===== config.mk =====
export PLATFORM = asap7
export DESIGN_NAME = bf16_mac_tree
export DESIGN_NICKNAME = d
export VERILOG_FILES = /design/src/rtl/bf16_mac_tree.sv
export SDC_FILE = /design/constraint.sdc
export NUM_CORES = 2
export LEC_CHECK = 0
export BUFFER_PORTS_ARGS = -buffer_cell BUFx4_ASAP7_75t_R
export CORE_AREA = 1 1 38.3 75.7
export CORNER = TC
export CTS_BUF_LIST = BUFx8_ASAP7_75t_R
export DETAILED_ROUTE_END_ITERATION = 7
export DIE_AREA = 0 0 39.3 76.7
export MAX_ROUTING_LAYER = M5
export PLACE_DENSITY = 0.68
export SLEW_MARGIN = 20
export SYNTH_ARGS = -nofsm -noshare
export SYNTH_HDL_FRONTEND = slang
export SYNTH_SLANG_ARGS = --single-unit

===== constraint.sdc =====
# times in ps, capacitances in fF
create_clock -name clk -period 5510 [get_ports clk]
set_clock_uncertainty 5 [all_clocks]
set_input_delay 275.5 -clock clk [delete_from_list [all_inputs] [get_ports clk]]
set_output_delay 275.5 -clock clk [all_outputs]
set_load 2 [all_outputs]

===== src/rtl/bf16_mac_tree.sv =====
// Two-stage bfloat16 dot product: sixteen operands are registered, then eight products
// are reduced by a fixed balanced adder tree into a registered bf16 result.
module bf16_mac_tree (
    input  logic        clk,
    input  logic        reset,
    input  logic [15:0] in0,
    input  logic [15:0] in1,
    input  logic [15:0] in2,
    input  logic [15:0] in3,
    input  logic [15:0] in4,
    input  logic [15:0] in5,
    input  logic [15:0] in6,
    input  logic [15:0] in7,
    input  logic [15:0] in8,
    input  logic [15:0] in9,
    input  logic [15:0] in10,
    input  logic [15:0] in11,
    input  logic [15:0] in12,
    input  logic [15:0] in13,
    input  logic [15:0] in14,
    input  logic [15:0] in15,
    output logic [15:0] out
);

    localparam logic [15:0] QNAN = 16'h7FC0;

    logic [15:0] in_vec [16];
    logic [15:0] op_p0  [16];
    logic [15:0] prod_p1 [8];
    logic [15:0] lvl1_p1 [4];
    logic [15:0] lvl2_p1 [2];
    logic [15:0] sum_p1;

    assign in_vec = '{in0, in1, in2, in3, in4, in5, in6, in7,
                      in8, in9, in10, in11, in12, in13, in14, in15};

    // Round-to-nearest-even on {1,f} with guard/sticky, then overflow to Inf or flush to zero.
    function automatic logic [15:0] round_pack(input logic s, input logic signed [10:0] e,
                                               input logic [6:0] f, input logic g,
                                               input logic st);
        logic [8:0]        m;
        logic signed [10:0] er;
        logic [6:0]        fo;
        logic [15:0]       r;
        m  = {2'b01, f} + {8'b0, g & (st | f[0])};
        er = e;
        fo = m[6:0];
        if (m[8]) begin
            er = e + 11'sd1;
            fo = m[7:1];
        end
        if (er >= 11'sd255)    r = {s, 8'hFF, 7'h00};
        else if (er <= 11'sd0) r = {s, 15'h0000};
        else                   r = {s, er[7:0], fo};
        return r;
    endfunction

    function automatic logic [15:0] bf16_mul(input logic [15:0] a, input logic [15:0] b);
        logic              an, ai, az, bn, bi, bz, s;
        logic [15:0]       prod;
        logic signed [10:0] e;
        logic [15:0]       r;
        an = (a[14:7] == 8'hFF) && (a[6:0] != 7'h0);
        ai = (a[14:7] == 8'hFF) && (a[6:0] == 7'h0);
        az = (a[14:7] == 8'h00);
        bn = (b[14:7] == 8'hFF) && (b[6:0] != 7'h0);
        bi = (b[14:7] == 8'hFF) && (b[6:0] == 7'h0);
        bz = (b[14:7] == 8'h00);
        s  = a[15] ^ b[15];
        prod = 16'({1'b1, a[6:0]}) * 16'({1'b1, b[6:0]});
        e    = $signed({3'b000, a[14:7]}) + $signed({3'b000, b[14:7]}) - 11'sd127;
        if (an || bn || (ai && bz) || (bi && az)) r = QNAN;
        else if (ai || bi)                        r = {s, 8'hFF, 7'h00};
        else if (az || bz)                        r = {s, 15'h0000};
        else if (prod[15])                        r = round_pack(s, e + 11'sd1, prod[14:8], prod[7], |prod[6:0]);
        else                                      r = round_pack(s, e, prod[13:7], prod[6], |prod[5:0]);
        return r;
    endfunction

    function automatic logic [15:0] bf16_add(input logic [15:0] a, input logic [15:0] b);
        logic              an, ai, az, bn, bi, bz;
        logic [15:0]       x, y, r;
        logic [7:0]        d;
        logic [24:0]       ma, mf, mb, sum;
        logic [23:0]       norm;
        logic [4:0]        pos;
        logic signed [10:0] e;
        an = (a[14:7] == 8'hFF) && (a[6:0] != 7'h0);
        ai = (a[14:7] == 8'hFF) && (a[6:0] == 7'h0);
        az = (a[14:7] == 8'h00);
        bn = (b[14:7] == 8'hFF) && (b[6:0] != 7'h0);
        bi = (b[14:7] == 8'hFF) && (b[6:0] == 7'h0);
        bz = (b[14:7] == 8'h00);
        if (a[14:0] >= b[14:0]) begin x = a; y = b; end
        else                    begin x = b; y = a; end
        d  = x[14:7] - y[14:7];
        ma = {2'b01, x[6:0], 16'h0};
        mf = {2'b01, y[6:0], 16'h0};
        // Bits shifted past the 16 extension bits only matter as a sticky flag.
        if (d > 8'd24) mb = 25'd1;
        else           mb = (mf >> d) | {24'h0, |(mf & ((25'd1 << d) - 25'd1))};
        sum = (x[15] == y[15]) ? ma + mb : ma - mb;
        pos = 5'd0;
        for (int i = 0; i < 25; i++)
            if (sum[i]) pos = 5'(i);
        norm = 24'(sum << (5'd24 - pos));
        e    = $signed({3'b000, x[14:7]}) + $signed({6'b000000, pos}) - 11'sd23;
        if (an || bn || (ai && bi && (a[15] != b[15]))) r = QNAN;
        else if (ai)                                    r = a;
        else if (bi)                                    r = b;
        else if (az && bz)                              r = {a[15] & b[15], 15'h0000};
        else if (az)                                    r = b;
        else if (bz)                                    r = a;
        else if (sum == 25'd0)                          r = 16'h0000;
        else r = round_pack(x[15], e, norm[23:17], norm[16], |norm[15:0]);
        return r;
    endfunction

    // Stage 1: operand registers
    always_ff @(posedge clk) begin
        for (int i = 0; i < 16; i++)
            op_p0[i] <= (!reset) ? 16'h0000 : in_vec[i];
    end

    always_comb begin
        for (int k = 0; k < 8; k++) prod_p1[k] = bf16_mul(op_p0[2*k], op_p0[2*k+1]);
        for (int j = 0; j < 4; j++) lvl1_p1[j] = bf16_add(prod_p1[2*j], prod_p1[2*j+1]);
        for (int j = 0; j < 2; j++) lvl2_p1[j] = bf16_add(lvl1_p1[2*j], lvl1_p1[2*j+1]);
        sum_p1 = bf16_add(lvl2_p1[0], lvl2_p1[1]);
    end

    // Stage 2: result register
    always_ff @(posedge clk) begin
        if (!reset) out <= 16'h0000;
        else        out <= sum_p1;
    end

endmodule


==> flow_summary.toml <==
[outcome]
status = "completed"

[placed_design]
gp_congestion = 0.7212
dpl.cell_count = 12740
hpwl_um = 27600
io_buffer_count = 273
place_area_mm2 = 0.001389

[synth]
seq_area_frac_synth_pct = 5.739
syn_inst = 12320
synth_ff_type = "DFFHQNx1"
synth_area_leaders = "XNOR2x2 (8.9%), AND2x2 (7.0%), DFFHQNx1 (5.7%)"
syn-num-nets = 12910
ys_types = 58
synth-async-reset-ratio_pct = 0
yosys_register_bits = 272
avgSynthCellArea_um2 = 0.1122
yosys.area.top_type = "XNOR2x2"
yosysMostFrequentCell = "AND2x2"
ys_warn_count = 1
synth_top_area_share_pct = 8.913
synth_common_cells = "AND2x2 (1103), AO21x1 (900), INVx1 (896)"
syn_area_mm2 = 0.001382

[critical_path]
reg2regPathDepth = 133
r2r_end = "out[5]"
crit_top_cell = "OA21x2"
end_kind = "flip-flop"
worstReg2RegStart = "op_p0[1][97]"
startpoint_type = "flip-flop"
worst_path_max_delay_cell = "FAx1"
crit_path_max_incr_delay_ps = 100
reg2reg_setup_slack_ps = 144
required_ps = 5590
cp-startpoint = "op_p0[1][97]"
cp_max_fo = 37
critPathArrivalTime_ps = 5446
critical_path_class = "reg2reg"

[sta]
slew_violations = 0
hold_ws_ps = 188.2
setup_tns_ps = 0
hold_viol = 0
finalSetupViolations = 0
rsz0062_at_grt = "no"
max_freq_mhz = 186.4
slew_headroom_pct = 24.01
period_minus_slack_ps = 5366
fin_crit_sh_pct = 97.39
tightest_slew_ps = 243.2

[die]
die_area_mm2 = 0.003014
rows = 276
start_util_pct = 49.77
die_height_um = 76.70
die_w_um = 39.30
design.core.area_mm2 = 0.002777
io_pins = 274

[cells_and_area]
syn2layout_area_growth_pct = 1.557
fill_cells = 14730
drive_gt1_share_pct = 39.59
finalNonFillerCells = 12850
n_antenna_cell = 0
fin_area_mm2 = 0.001404
finish.net_count = 12720

[detailed_routing]
wl_m3_um = 16860
wl_per_cell_um = 2.582
viasPerCell = 8.814
first_pass_iters = 5
m4_length_um = 3097
drt_iter0_markers = 3139
totalWireLength_um = 33170
drcViolationCount = 0
vias = 113200
wl_m2_um = 12180
postRouteAntennaNets = 0

[global_routing]
grt_overflow = 0
track_usage_pct = 16.36
grt_pass1_vias = 99540
grt_pass1_wl_um = 51350
grt_max_degree = 122

[min_path]
min_path_cells = 2
hp-class = "in2reg"
hold_start = "in11[6]"
hold_path_end = "op_p0[1][54]"

[clock_tree]
root_buffer = "BUFx8"
cts_sinks = 272
cts_hold_buf = 0
cts_made_buffers = 30
clk_pin_slew_ps = 17
cts_tree = "done"
cts.path.max_buffers = 3
worstSkewPairLatency_ps = 106
htree_levels = 1

[flow_run]
cap_violations = 0
[critical path, delay by kind of cell (launching register included)]
| kind | cells | cell delay (ps) |
|---|---|---|
| AOI/OAI and AO/OA | 59 | 2190 |
| xor gates and xnor gates | 9 | 338 |
| DFF | 1 | 97 |
| buffers and inverters | 6 | 225 |
| adders and majority gates | 19 | 856 |
| and+or+nand+nor | 40 | 1574 |
[registers in the layout (all words and copies together), names as in the netlist]
| register | cells |
|---|---|
| out | 16 |
| op_p0 | 256 |
[metal layers]
| metal | part of all wire, % | global-route usage (%) | vias to the layer above |
|---|---|---|---|
| M1 | - | - | 43540 |
| M5 | 3.1 | 2.533 | 0 |
| M4 | 9.3 | 1.676 | 579 |
| M7 | 0 | - | - |
| M3 | 51 | 26.53 | 7012 |
| M2 | 37 | 30.00 | 62100 |
| M6 | 0 | - | 0 |
[cells by family (layout without fill, tap and decap cells)]
| kind of cell | count (synthesis) | count (layout) | synth area share [%] |
|---|---|---|---|
| AO/OA/AOI/OAI | 3567 | 3568 | 32.39 |
| XOR/XNOR | 1068 | 1068 | 12.41 |
| adder cells (fa/ha/maj) | 514 | 514 | 6.642 |
| buffers and inverters | 1526 | 1361 | 6.340 |
| flip-flops | 272 | 272 | 5.739 |
| AND/OR/NAND/NOR | 5373 | 5373 | 36.48 |
[placed cells by master (no fill, tap or decap), drive strengths merged, types with 334 or more instances in the layout]
| master | netlist | layout |
|---|---|---|
| OA21 | 634 | 634 |
| NOR2 | 733 | 733 |
| INV | 898 | 914 |
| NAND2 | 789 | 789 |
| AND2 | 1105 | 1105 |
| BUF | 628 | 445 |
| AND3 | 578 | 578 |
| AO21 | 904 | 904 |
| OR3 | 575 | 575 |
| FA | 334 | 334 |
| OR2 | 509 | 509 |
| XNOR2 | 779 | 779 |
[repair_timing]
action / CTS / global route
setup endpoints to repair: 0 / 15
gates resized for setup: 0 / 35
setup buffers: 0 / 50
[worst max path at each step]
stage	slack [ps]	end
global route	0.6	out[5]
global placement	71	out[1]
CTS	5	out[5]
floorplan	569	out[1]
finish	144	out[5]
detailed placement	29	out[5]
[cell type report]
class	instances	area [µm²]	share of cell area, %
multi-input cells	10520	1216	86.63
well taps	691	20.15	1.436
clock buffers	38	6.648	0.4737
repair buffers	407	40.30	2.871
flip-flops and latches	272	79.65	5.675
inverters	898	39.32	2.802
clock inverters	18	1.648	0.1174
[metrics by stage]
stage / setup WS, ps / utilization [%]
finish: 144.0 / 50.55
global placement: 70.93 / 50.02
global route: 0.5698 / 50.55
floorplan: 568.8 / -
detailed placement: 28.78 / 50.02
CTS: 4.834 / 50.32
Power is not shown: default switching activity piles up to over one toggle a cycle in this logic, so the estimate is an artifact.
